[src/rtl/uart_rx_os.sv]
// uart_rx_os: 16x-oversampled 8N1 UART receiver with majority vote, false-start rejection and framing-error detection
module uart_rx_os #(
  parameter int CLK_FREQ   = 50000000,
  parameter int BAUD       = 9600,
  parameter int OVERSAMPLE = 16
) (
  input  logic       clk,
  input  logic       reset,
  input  logic       RXD,
  output logic [7:0] rx_data,
  output logic       rx_valid,
  output logic       frame_err,
  output logic       rx_busy
);
  localparam int DIV = CLK_FREQ / (BAUD * OVERSAMPLE);
  localparam int TW  = (DIV > 2) ? $clog2(DIV) : 1;
  localparam int SW  = $clog2(OVERSAMPLE);
  typedef enum logic [2:0] {IDLE, START, DATA, STOP, WAIT_IDLE} state_t;
  state_t state;
  logic [1:0] sync;
  logic [TW-1:0] tcnt;
  logic [SW-1:0] scnt;
  logic [2:0] smp;
  logic [2:0] idx;
  logic [7:0] shreg;
  logic rxs, tick, bit_end, stop_pt, maj, maj_stop;
  assign rxs      = sync[1];
  assign tick     = tcnt == TW'(DIV - 1);
  assign bit_end  = tick && scnt == SW'(OVERSAMPLE - 1);
  assign stop_pt  = tick && scnt == SW'(OVERSAMPLE / 2 + 1);
  assign maj      = (smp[0] & smp[1]) | (smp[0] & smp[2]) | (smp[1] & smp[2]);
  assign maj_stop = (smp[0] & smp[1]) | ((smp[0] | smp[1]) & rxs);
  assign rx_busy  = state != IDLE;
  always_ff @(posedge clk) begin
    if (reset) begin
      state     <= IDLE;
      sync      <= 2'b11;
      tcnt      <= '0;
      scnt      <= '0;
      smp       <= '0;
      idx       <= '0;
      shreg     <= '0;
      rx_data   <= '0;
      rx_valid  <= 1'b0;
      frame_err <= 1'b0;
    end else begin
      sync      <= {sync[0], RXD};
      rx_valid  <= 1'b0;
      frame_err <= 1'b0;
      tcnt      <= tick ? '0 : tcnt + 1'b1;
      if (tick) scnt <= (scnt == SW'(OVERSAMPLE - 1)) ? '0 : scnt + 1'b1;
      if (tick && scnt == SW'(OVERSAMPLE / 2 - 1)) smp[0] <= rxs;
      if (tick && scnt == SW'(OVERSAMPLE / 2)) smp[1] <= rxs;
      if (tick && scnt == SW'(OVERSAMPLE / 2 + 1)) smp[2] <= rxs;
      case (state)
        IDLE: if (!rxs) begin
          state <= START;
          tcnt  <= '0;
          scnt  <= '0;
        end
        START: if (bit_end) begin
          state <= maj ? IDLE : DATA;
          idx   <= '0;
        end
        DATA: if (bit_end) begin
          shreg[idx] <= maj;
          idx        <= idx + 1'b1;
          if (idx == 3'd7) state <= STOP;
        end
        STOP: if (stop_pt) begin
          if (maj_stop) begin
            rx_data  <= shreg;
            rx_valid <= 1'b1;
            state    <= IDLE;
          end else begin
            frame_err <= 1'b1;
            state     <= WAIT_IDLE;
          end
        end
        WAIT_IDLE: if (rxs) state <= IDLE;
        default: state <= IDLE;
      endcase
    end
  end
endmodule

[config.mk]
export PLATFORM = ihp-sg13g2
export DESIGN_NAME = uart_rx_os
export DESIGN_NICKNAME = d
export VERILOG_FILES = /design/src/rtl/uart_rx_os.sv
export SDC_FILE = /design/constraint.sdc
export NUM_CORES = 1
export LEC_CHECK = 0
export ABC_AREA = 1
export BUFFER_PORTS_ARGS = -buffer_cell sg13g2_buf_2
export CORE_ASPECT_RATIO = 0.9
export CORE_MARGIN = 30
export CORE_UTILIZATION = 40
export CTS_BUF_LIST = sg13g2_buf_8
export DETAILED_ROUTE_END_ITERATION = 7
export HOLD_SLACK_MARGIN = 0.12
export SYNTH_ARGS = -nofsm -noshare
export SYNTH_HDL_FRONTEND = slang
export SYNTH_SLANG_ARGS = --single-unit
[constraint.sdc]
create_clock -name clk -period 1.7 [get_ports clk]
set_input_delay 0 -clock clk [delete_from_list [all_inputs] [get_ports clk]]
set_output_delay 0 -clock clk [all_outputs]
set_load 0.01 [all_outputs]
== Yosys cells after proc, flatten, opt, wreduce, memory -nomap -nowiden ==
Index checks and enable logic that the tools add are counted.
Cells by class
  add/subtract/negate cells: 3
  $lt $le $gt $ge: 2
  equality and inequality tests: 16
  multiplexer cells: 24
  bitwise operators: 10
  reductions and logical operators: 13
Operators with widths (count)
  $mux W3: 9
  $mux W9: 3
  $mux W4: 4
  $pmux W3 S5: 1
  $eq A4 B4 Y1 const B: 3
  $ne A2 B2 Y1 const B: 6
  $add A9 B1 Y9 const B: 1
  $eq A9 B9 Y1 const B: 1
  $bwmux W8: 1
  $eq A3 B2 Y1 const B: 2
  $eq A3 B3 Y1 const B: 2
  $pmux W3 S2: 1
  $reduce_and A3 Y1: 2
  $reduce_and A6 Y1: 1
  $logic_and A1 B1 Y1: 5
  $add A4 B1 Y4 const B: 1
  $and A1 B1 Y1: 4
  $eq A4 B3 Y1 const B: 1
  $lt A3 B4 Y1 const B: 1
  $or A1 B1 Y1: 4
  $add A3 B1 Y3 const B: 1
  $demux W1 S3: 1
  $eq A3 B1 Y1 const B: 1
  $ge A3 B1 Y1 const B: 1
  other kinds (8): 11
Word-level totals
  register bits after elaboration: 42
  word-level logic and storage cells: 80

== Longest topological paths before layout ==
Gate-level depths: netlist (run 1).
  depth after elaboration: 6
  depth in mapped cells: 11

== Worst setup path after synthesis (run 1) ==
No wires, ideal clock.
  path kind: register to register
  start: reg tcnt[6]
  end: reg rx_data[4]
  setup time: 0.122 ns
  data arrival time: 1.096 ns
  required time: 1.578 ns
  path slack: 0.482 ns
  cell stages (with the launch flop): 10
  buffers on the path: 1
  period minus slack after synthesis: 1.218 ns
  cell sequence: dfrbpq_1 nand2_1 inv_1 nand3_1 nor2_2 nand3_1 nor3_2 buf_8 o21ai_1 a21oi_2
On the way
  word-level cells in the longest chain between the ends: 3
Ends and longest elaborated chain
  from (decl): line 21  | logic [TW-1:0] tcnt;
  from (signal assigned): line 50  | tcnt <= tick ? '0 : tcnt + 1'b1;
  $eq A9 B9 Y1: line 28  | assign tick = tcnt == TW'(DIV - 1);
  $logic_and A1 B1 Y1: line 30  | assign stop_pt = tick && scnt == SW'(OVERSAMPLE / 2 + 1);
  $reduce_and A3 Y1 (no line)
  to (signal assigned): line 72  | rx_data <= shreg;
  to (decl): line 10  | output logic [7:0] rx_data,
No other way between the ends.
A chain may end at the register's enable or synchronous reset.

== Worst setup path after layout (run 1) ==
  start: reg tcnt[0]
  end: reg rx_data[0]
The elaborated chain is that of the path after synthesis.

==> metrics.cfg, run 1 <==
[sta]
final.setup.tns_ns = 0
slew_violations = 0
tightest_slew_ns = 0.2836
finalClockSkew_ns = 0.001732
relSlewSlack_pct = 88.69
fanout_violations = 0
rsz0062_at_grt = no
setup_viol = 0
fmax_mhz = 684.3
fin_crit_sh_pct = 85.96
finalCriticalPeriod_ns = 1.461
final_hold_viol_count = 0

[yosys]
postSynthAreaPerCell_um2 = 15.07
synth_cell_types = 23
yosysWarnings = 1
ys_seq_area_share_pct = 55.26
yosys.area.top_type_share_pct = 55.26
synth_top_area_cell = dfrbpq_1
ys_ff_latch = 42
synth_area_leaders = dfrbpq_1 55%, a21oi_1 6.1%, nand2_1 5.8%, nor2_1 5.8%, inv_1 5.7%
mappedNetlistArea_mm2 = 0.003723
synthCells = 247

[setup_path]
slowest_delay_ns = 0.28
crit_type = flop to flop
path_depth = 8
critPathArrivalTime_ns = 1.50
crit_chain = nor2_2 -> nand3_1 -> nor2_2 -> nand3_1 -> nor3_2 -> buf_2 -> o21ai_1 -> a21oi_1
critPathSlowestCell = nor3_2
r2r-start = tcnt[0]
crit_start = tcnt[0]
cp-start-kind = flop
endpoint = rx_data[0]
worst_path_dominant_cell_family = simple AND/OR/NAND/NOR gates
ff2ff_setup_slack_ns = 0.24
r2r_cells = 8
path_max_fanout = 8
crit_required_ns = 1.74
critPathCaptureType = flop
reg2reg_to = rx_data[0]
crit_buf_inv = 1

[layout]
nets = 322
num-fill-cells = 560
drive_above_1_share_pct = 9.288
n_antenna_cell = 0
multi_input_area_mm2 = 0.001384
regArea_mm2 = 0.002058
area_growth_pct = 19.15
layout_common_cells = 45 x inv_1, 42 x dfrbpq_1, 42 x tiehi
final_common_cell = inv_1
design_area_mm2 = 0.004436
post-route-util_pct = 48.28

[drt]
wl_per_cell_um = 17.32
drt_pass1_iterations = 4
wirelength_mm = 5.595
ant_nets = 0
drt-vias-per-instance = 5.031
drc = 0
vias = 1625
drtIter0Drc = 77

[global_route]
grt_pass1_vias = 1706
grt_pass1_wl_mm = 9.525
grt_usage_pct = 3.356
grt-ovfl-total = 0
grt_max_degree = 9
antenna_found_initial = 0

[floorplan]
core-area_mm2 = 0.009188
die_w_um = 161.7
die_area_mm2 = 0.02450
placement_rows = 24
chipHeight_um = 151.5
start_util_pct = 40.52
io_pins = 14
tap_cells = 0

[clocking]
cts_tree = built
root_buffer = buf_8
clk_pin_slew_ns = 0.03
cts.sinks = 42
clk_path_buf_depth = 2
numCtsBuffers = 9
clock_latency_ns = 0.17
ctsResizeCount = 0
ctsHtreeMaxLevel = 3

[placement]
dp_hpwl_mm = 4.407
port_buffers = 13
placed_area_mm2 = 0.004122
gp_congestion = 0.4757

[flow_run]
maxCapViolations = 0

[power]
vdd_drop_max_mv = 5.058
powerDensity_mw_per_mm2 = 490.8
leakagePower_nw = 309.7

[min_path]
hold_class = flop to flop

[run_status]
status = finished, final reports clean

[worst min path at each step]
stage	from	slack, ns	depth (start not counted)	to
after floorplan	RXD	0.1	1	sync[0]
after global placement	RXD	0.16	2	sync[0]
after detailed placement	RXD	0.16	2	sync[0]
after CTS	sync[0]	0.27	1	sync[1]
after global routing	sync[0]	0.28	1	sync[1]
final	sync[0]	0.27	1	sync[1]
[logic make-up after synthesis]
group                  count (synthesis)  synth area share (%)
AO/OA/AOI/OAI                         42                 10.38
XOR/XNOR                               1                0.3899
buffers and inverters                 44                 7.359
flip-flops                            42                 55.26
other                                  1                0.1949
AND/OR/NAND/NOR                      117                 26.41
[worst register-to-register path: stages (launching register included)]
cell and delay, ns:
dfrbpq_1 0.19, nor2_2 0.08, nand3_1 0.13, nor2_2 0.11, nand3_1 0.19, nor3_2 0.28, buf_2 0.20, o21ai_1 0.07
a21oi_1 0.08
[state kept, by name, indices dropped and copies added, names as in the netlist]
| register | flops |
|---|---|
| rx_data | 8 |
| tcnt | 9 |
| rx_valid | 1 |
| smp | 3 |
| scnt | 4 |
| shreg | 8 |
| state | 3 |
| frame_err | 1 |
| sync | 2 |
| idx | 3 |
[layer usage]
layer   GRT usage (%)  up-vias  routed length (µm)
Metal4        0.03607        0                 121
Metal3          5.689       20                2533
Metal1              -      935                   -
Metal5              0        -                   0
Metal2          7.917      670                2940
[final cells by class]
type | count | area share [%]
Multi-Input combinational cell | 160 | 31.21
Clock buffer | 9 | 4.785
Clock inverter | 6 | 0.7362
Tie cell | 42 | 6.871
Sequential cell | 42 | 46.38
Timing Repair Buffer | 25 | 5.235
Inverter | 39 | 4.785
[what timing repair did]
action                                  CTS  global route
endpoints found under the setup margin    0             1
hold buffers                              2             0
setup buffers                             0             4
endpoints found under the hold margin     4             0
[cells in the mapped netlist]
library cell and count:
and2_1 2, nor2_1 30, nand3_1 13, nand3b_1 1, nor3_1 18, a21oi_2 1, a21oi_1 25, nor3_2 2
nand2_1 30, nand2b_1 5, tiehi 1, nor4_1 3, nor2_2 3, buf_1 2, xor2_1 1, nor2b_1 9
buf_2 1, dfrbpq_1 42, buf_8 1, o21ai_1 16, nand4_1 1, buf_4 1, inv_1 39
[stage by stage]
step / hold WS (ns) / total power, mW / std cells / setup slack, ns
2_1_floorplan: 0.09675 / 1.495 / 288 / 0.4824
3_3_place_gp: 0.1629 / 1.532 / 302 / 0.1966
3_5_place_dp: 0.1619 / 1.535 / 302 / 0.1702
4_1_cts: 0.2712 / 2.199 / 319 / 0.1496
5_1_grt: 0.2791 / 2.256 / 323 / 0.03533
6_report: 0.2709 / 2.177 / 323 / 0.2388
[report_power, final]
part           total [mW]  switching, mW  internal, mW
combinational       0.149         0.0990        0.0499
sequential           1.38         0.0106          1.36
clock               0.653          0.254         0.399
total                2.18          0.363          1.81
Note: power is estimated with default switching activity, not from simulation.
==> inputs of run 2 (changes only) <==
--- a/config.mk
+++ b/config.mk
@@ -5,7 +5,6 @@
 export SDC_FILE = /design/constraint.sdc
 export NUM_CORES = 1
 export LEC_CHECK = 0
-export ABC_AREA = 1
 export BUFFER_PORTS_ARGS = -buffer_cell sg13g2_buf_2
 export CORE_ASPECT_RATIO = 0.9
 export CORE_MARGIN = 30
==> metrics.cfg, run 2 <==
[run_status]
status = finished, final reports clean

[sta]
fin_crit_sh_pct = 78.53  ; -7.4 points
relSlewSlack_pct = 86.61  ; -2.1 points
rsz0062_at_grt = no
tightest_slew_ns = 0.3356  ; +0.05203 ns
final.setup.tns_ns = 0  ; unchanged
fanout_violations = 0  ; unchanged
finalClockSkew_ns = 0.003609  ; +0.001876 ns
final_hold_viol_count = 0  ; unchanged
fmax_mhz = 749.1  ; +9.5%
setup_viol = 0  ; unchanged
finalCriticalPeriod_ns = 1.335  ; -0.1262 ns
hold_ws_ns = 0.2842  ; +0.01333 ns
slew_violations = 0  ; unchanged

[yosys]
synth_most_common_cell = dfrbpq_1
synth_top_area_cell = dfrbpq_1
synth_cell_types = 30  ; +30%
synth_common_cells = 42 x dfrbpq_1, 19 x mux2_1, 18 x nor2_1
postSynthAreaPerCell_um2 = 18.09  ; +20%
yosys.area.top_type_share_pct = 52.65  ; -2.6 points
synth_flop_cell = dfrbpq_1
yosysWarnings = 1  ; unchanged
synthCells = 216  ; -13%
ys_ff_latch = 42  ; unchanged
synth_area_leaders = dfrbpq_1 53%, mux2_1 8.8%, nor2b_1 3.5%, nor2_1 3.3%, and2_1 3.2%
ys_seq_area_share_pct = 52.65  ; -2.6 points
mappedNetlistArea_mm2 = 0.003908  ; +5.0%

[floorplan]
die_w_um = 164.2  ; +1.5%
placement_rows = 24  ; unchanged
io_pins = 14  ; unchanged
start_util_pct = 41.55  ; +1.0 points
core-area_mm2 = 0.009406  ; +2.4%
chipHeight_um = 153.8  ; +1.5%
tap_cells = 0  ; unchanged
die_area_mm2 = 0.02525  ; +3.1%

[setup_path]
r2r-start = state[1]
crit_type = flop to flop
critPathCaptureType = flop
critPathArrivalTime_ns = 1.39  ; -0.11 ns
cp-start-kind = flop
crit_start = state[1]
path_max_fanout = 8  ; unchanged
crit_required_ns = 1.76  ; +0.02 ns

[placement]
port_buffers = 13  ; unchanged
gp_congestion = 0.4531  ; -4.8%
dp_cells = 272  ; -9.9%
dp_hpwl_mm = 4.464  ; +1.3%

[clocking]
numCtsBuffers = 9  ; unchanged
cts.sinks = 42  ; unchanged
clk_path_buf_depth = 2  ; unchanged
ctsResizeCount = 0  ; unchanged
cts_tree = built
root_buffer = buf_8
cts_hold_buf = 3  ; +1
clock_latency_ns = 0.17  ; about the same
clk_pin_slew_ns = 0.03  ; about the same
ctsHtreeMaxLevel = 3  ; unchanged
cts_setup_buffers = 0  ; unchanged

[global_route]
grt_pass1_vias = 1676  ; -1.8%
grt_usage_pct = 3.493  ; +0.14 points
grt_pass1_wl_mm = 9.842  ; +3.3%
grt-ovfl-total = 0  ; unchanged
grt_max_degree = 9  ; unchanged
antenna_found_initial = 0  ; unchanged

[layout]
area_growth_pct = 18.48
drive_above_1_share_pct = 9.655  ; +0.37 points
post-route-util_pct = 49.23  ; +0.95 points
layout_common_cells = 42 x dfrbpq_1, 42 x tiehi, 19 x mux2_1
nets = 289  ; -10%
largestRegisters = tcnt x9, rx_data x8, shreg x8
n_antenna_cell = 0  ; unchanged
largest-register = tcnt
final_cells = 290  ; -10%
largest_reg_flops = 9  ; unchanged

[drt]
wl_per_cell_um = 20.81  ; +20%
drc = 0  ; unchanged
ant_nets = 0  ; unchanged
metal3_length_mm = 2.725  ; +7.6%
wirelength_mm = 6.034  ; +7.8%
drtIter0Drc = 104  ; +35%
drt-vias-per-instance = 5.345  ; +6.2%
vias = 1550  ; -4.6%
drt-metal2-wl_mm = 3.235  ; +10%
route.metal4.wl_um = 73  ; -40%
drt_pass1_iterations = 4  ; unchanged

[power]
vdd_drop_max_mv = 2.765  ; -45%
leakagePower_nw = 316.4  ; +2.2%
finalPower_mw = 2.079  ; -4.5%
powerDensity_mw_per_mm2 = 448.9  ; -8.5%

[flow_run]
maxCapViolations = 0  ; unchanged

[min_path]
hold_class = flop to flop
hp-start = sync[0]

[run 2: changes by cell type after synthesis, moves of 6 or more]
| cell | change |
|---|---|
| a21oi_1 | -16 |
| nand2_1 | -13 |
| o21ai_1 | -10 |
| nor2b_1 | +6 |
| xnor2_1 | +6 |
| mux2_1 | +19 |
| nor2_1 | -12 |
| and2_1 | +12 |
| xor2_1 | +6 |
| nor3_1 | -13 |
| inv_1 | -36 |
[run 2: cell families after synthesis]
kind of cell	share of synthesized area, %
flip-flops	52.65
multiplexers	8.821
buffers and inverters	1.578
other	0.1857
XOR/XNOR	4.828
AND/OR/NAND/NOR	27.48
AO/OA/AOI/OAI	4.456
[run 2: report_power, final]
group,total (mW),switching [mW],internal [mW]
Clock,0.665,0.265,0.399
Combinational,0.0586,0.0382,0.0204
Sequential,1.36,0.00903,1.35
[run 2: routing by layer]
layer / vias up / GRT usage, % / share of wire [%]
Metal1: 875 / - / -
Metal2: 661 / 7.884 / 54
Metal3: 14 / 6.170 / 45
Metal4: 0 / 0.07055 / 1.2
Metal5: - / 0 / 0
[run 2: critical path, cell delays in order, from the launching register on]
cell      delay [ns]
dfrbpq_1        0.23
nand3b_1        0.24
a21oi_1         0.14
nand4_1         0.13
buf_1           0.22
mux2_1          0.18
and2_1          0.08
[run 2: cell type report]
type / count / area (µm²)
clock buffer: 9 / 212.3
clock inverter: 6 / 32.66
fill: 553 / 4776
inverter: 3 / 16.33
multi-input combinational: 164 / 1782
sequential: 42 / 2058
tie: 42 / 304.8
timing repair buffer: 24 / 225.0
[run 2: worst paths after layout]
path / to / slack, ns / cells past startpoint
worst max-delay path: rx_data[2] / 0.36 / 6
worst min-delay path: sync[1] / 0.28 / 1
worst max register to register: rx_data[2] / 0.36 / 6
worst min register to register: sync[1] / 0.28 / 1
[run 2: per-stage QoR]
stage / worst slack [ns] / instance area (µm²)
final: 0.3650 / 4630
after global routing: 0.2443 / 4630
after CTS: 0.3420 / 4630
after detailed placement: 0.3692 / 4336
after global placement: 0.3725 / 4336
after floorplan: 0.5439 / 4206
==> inputs of run 3 (changes only) <==
==> constraint.sdc (replaced) <==
create_clock -name clk -period 1.15 [get_ports clk]
set_input_delay 0 -clock clk [delete_from_list [all_inputs] [get_ports clk]]
set_output_delay 0 -clock clk [all_outputs]
set_load 0.01 [all_outputs]
==> metrics.cfg, run 3 (synthesized netlist as in run 2, its figures left out) <==
[power]
vdd_drop_max_mv = 4.333  ; +57%
leakagePower_nw = 294.8  ; -6.8%
powerDensity_mw_per_mm2 = 608.1  ; +35%

[run_status]
violations = negative setup slack
status = finished, violations left

[global_route]
grt_usage_pct = 3.426  ; -0.067 points
grt_pass1_vias = 1752  ; +4.5%
grt_max_degree = 9  ; unchanged
grt_pass1_wl_mm = 9.770  ; -0.73%
antenna_found_initial = 0  ; unchanged
grt-ovfl-total = 0  ; unchanged

[sta]
slew_violations = 0  ; unchanged
finalClockSkew_ns = 0.002248  ; -0.001361 ns
relSlewSlack_pct = 87.12  ; +0.50 points
fin_crit_sh_pct = 100.2  ; +22 points
fmax_mhz = 867.4  ; +16%
setup_viol = 1  ; +1
setup_ws_ns = -0.002867  ; -0.3679 ns
finalCriticalPeriod_ns = 1.153  ; -0.1821 ns
rsz0062_at_grt = yes
final_hold_viol_count = 0  ; unchanged
fanout_violations = 0  ; unchanged
final.setup.tns_ns = -0.002867  ; -0.002867 ns
tightest_slew_ns = 0.3230  ; -0.01263 ns

[floorplan]
io_pins = 14  ; unchanged
core-area_mm2 = 0.009406  ; unchanged
start_util_pct = 41.55  ; unchanged
tap_cells = 0  ; unchanged
die_w_um = 164.2  ; unchanged
chipHeight_um = 153.8  ; unchanged
die_area_mm2 = 0.02525  ; unchanged
placement_rows = 24  ; unchanged

[drt]
ant_nets = 0  ; unchanged
drc = 0  ; unchanged
route.metal4.wl_um = 52  ; -29%
wirelength_mm = 6.190  ; +2.6%
wl_per_cell_um = 18.53  ; -11%
drtIter0Drc = 76  ; -27%
drt_pass1_iterations = 4  ; unchanged
drt-vias-per-instance = 4.988  ; -6.7%
metal3_length_mm = 2.677  ; -1.8%
vias = 1666  ; +7.5%
drt-metal2-wl_mm = 3.460  ; +7.0%

[layout]
largestRegisters = tcnt x9, rx_data x8, shreg x8
multi_input_area_mm2 = 0.001847  ; +3.7%
final_cells = 334  ; +15%
n_antenna_cell = 0  ; unchanged
drive_above_1_share_pct = 16.77  ; +7.1 points
final_common_cell = tiehi
num-fill-cells = 537  ; -2.9%
area_growth_pct = 29.67
largest-register = tcnt
largest_reg_flops = 9  ; unchanged
nets = 333  ; +15%
regArea_mm2 = 0.002065  ; +0.35%
layout_common_cells = 42 x tiehi, 40 x buf_1, 38 x dfrbpq_1

[setup_path]
path_max_fanout = 8  ; unchanged
crit_type = flop to flop
critPathArrivalTime_ns = 1.21  ; -0.18 ns
r2r_cells = 7  ; +1
critPathCaptureType = flop
crit_required_ns = 1.21  ; -0.55 ns
cp-start-kind = flop

[min_path]
hold_depth = 1  ; unchanged
hold_class = flop to flop

[placement]
dp_cells = 299  ; +9.9%
gp_congestion = 0.4531  ; unchanged
dp_hpwl_mm = 4.599  ; +3.0%
port_buffers = 13  ; unchanged

[clocking]
root_buffer = buf_8
ctsHtreeMaxLevel = 3  ; unchanged
numCtsBuffers = 9  ; unchanged
clock_latency_ns = 0.17  ; about the same
cts_tree = built
clk_path_buf_depth = 2  ; unchanged
cts.sinks = 42  ; unchanged
clk_pin_slew_ns = 0.03  ; about the same

[flow_run]
maxCapViolations = 0  ; unchanged

## run 3: changes by cell type in the layout (fill, tap and decap cells not counted), moves of 3 or more
cell	before	now
nor3_2	0	3
dfrbpq_2	0	4
dfrbpq_1	42	38
buf_2	13	22
buf_1	8	40
nor3_1	5	2
buf_4	0	3
## run 3: worst paths after layout
check	slack [ns]	start	end
worst max-delay path	-0.003	tcnt[7]	rx_data[4]
worst min-delay path	0.28	sync[0]	sync[1]
worst max register to register	-0.003	tcnt[7]	rx_data[4]
worst min register to register	0.28	sync[0]	sync[1]
## run 3: stage by stage
| step | utilization (%) | cell area, µm² | hold WS, ns | power (mW) | setup slack, ns |
|---|---|---|---|---|---|
| 5_1_grt | 53.88 | 5068 | 0.2974 | 3.180 | -0.1056 |
| 4_1_cts | 52.41 | 4930 | 0.2795 | 3.107 | -0.01403 |
| 3_3_place_gp | 48.57 | 4569 | 0.1641 | 2.116 | -0.03946 |
| 6_report | 53.88 | 5068 | 0.2816 | 3.081 | -0.002867 |
| 3_5_place_dp | 48.57 | 4569 | 0.1644 | 2.116 | -0.04992 |
| 2_1_floorplan | - | 4206 | 0.1052 | 2.077 | 0.0005895 |
## run 3: layout make-up
cell class              instances  share of cell area [%]
multi-input cells             164                   36.45
repair buffers                 68                   11.64
inverters                       3                  0.3222
tie cells                      42                   6.015
flip-flops and latches         42                   40.74
clock inverters                 6                  0.6445
clock buffers                   9                   4.189
## run 3: critical path, cell delays in order, from the launching register on
cell      delay [ns]
dfrbpq_1        0.17
nand2b_2        0.11
nor4_2          0.17
buf_1           0.13
nand4_1         0.09
buf_4           0.14
mux2_1          0.14
and2_1          0.09
## run 3: what timing repair did
item / CTS / global route
hold buffers: 2 / 0
setup endpoints to repair: 12 / 31
hold endpoints to repair: 3 / 0
pin swaps: 7 / 13
setup buffers: 9 / 10
gates resized for setup: 5 / 15
## run 3: power by group
part,internal (mW),switching [mW]
clock network,0.590,0.384
logic,0.0427,0.0648
registers,1.99,0.00973
## run 3: routing by layer
| metal | track usage, % | share of wire [%] |
|---|---|---|
| Metal5 | 0 | 0 |
| Metal4 | 0 | 0.84 |
| Metal3 | 5.931 | 43 |
| Metal2 | 7.954 | 56 |
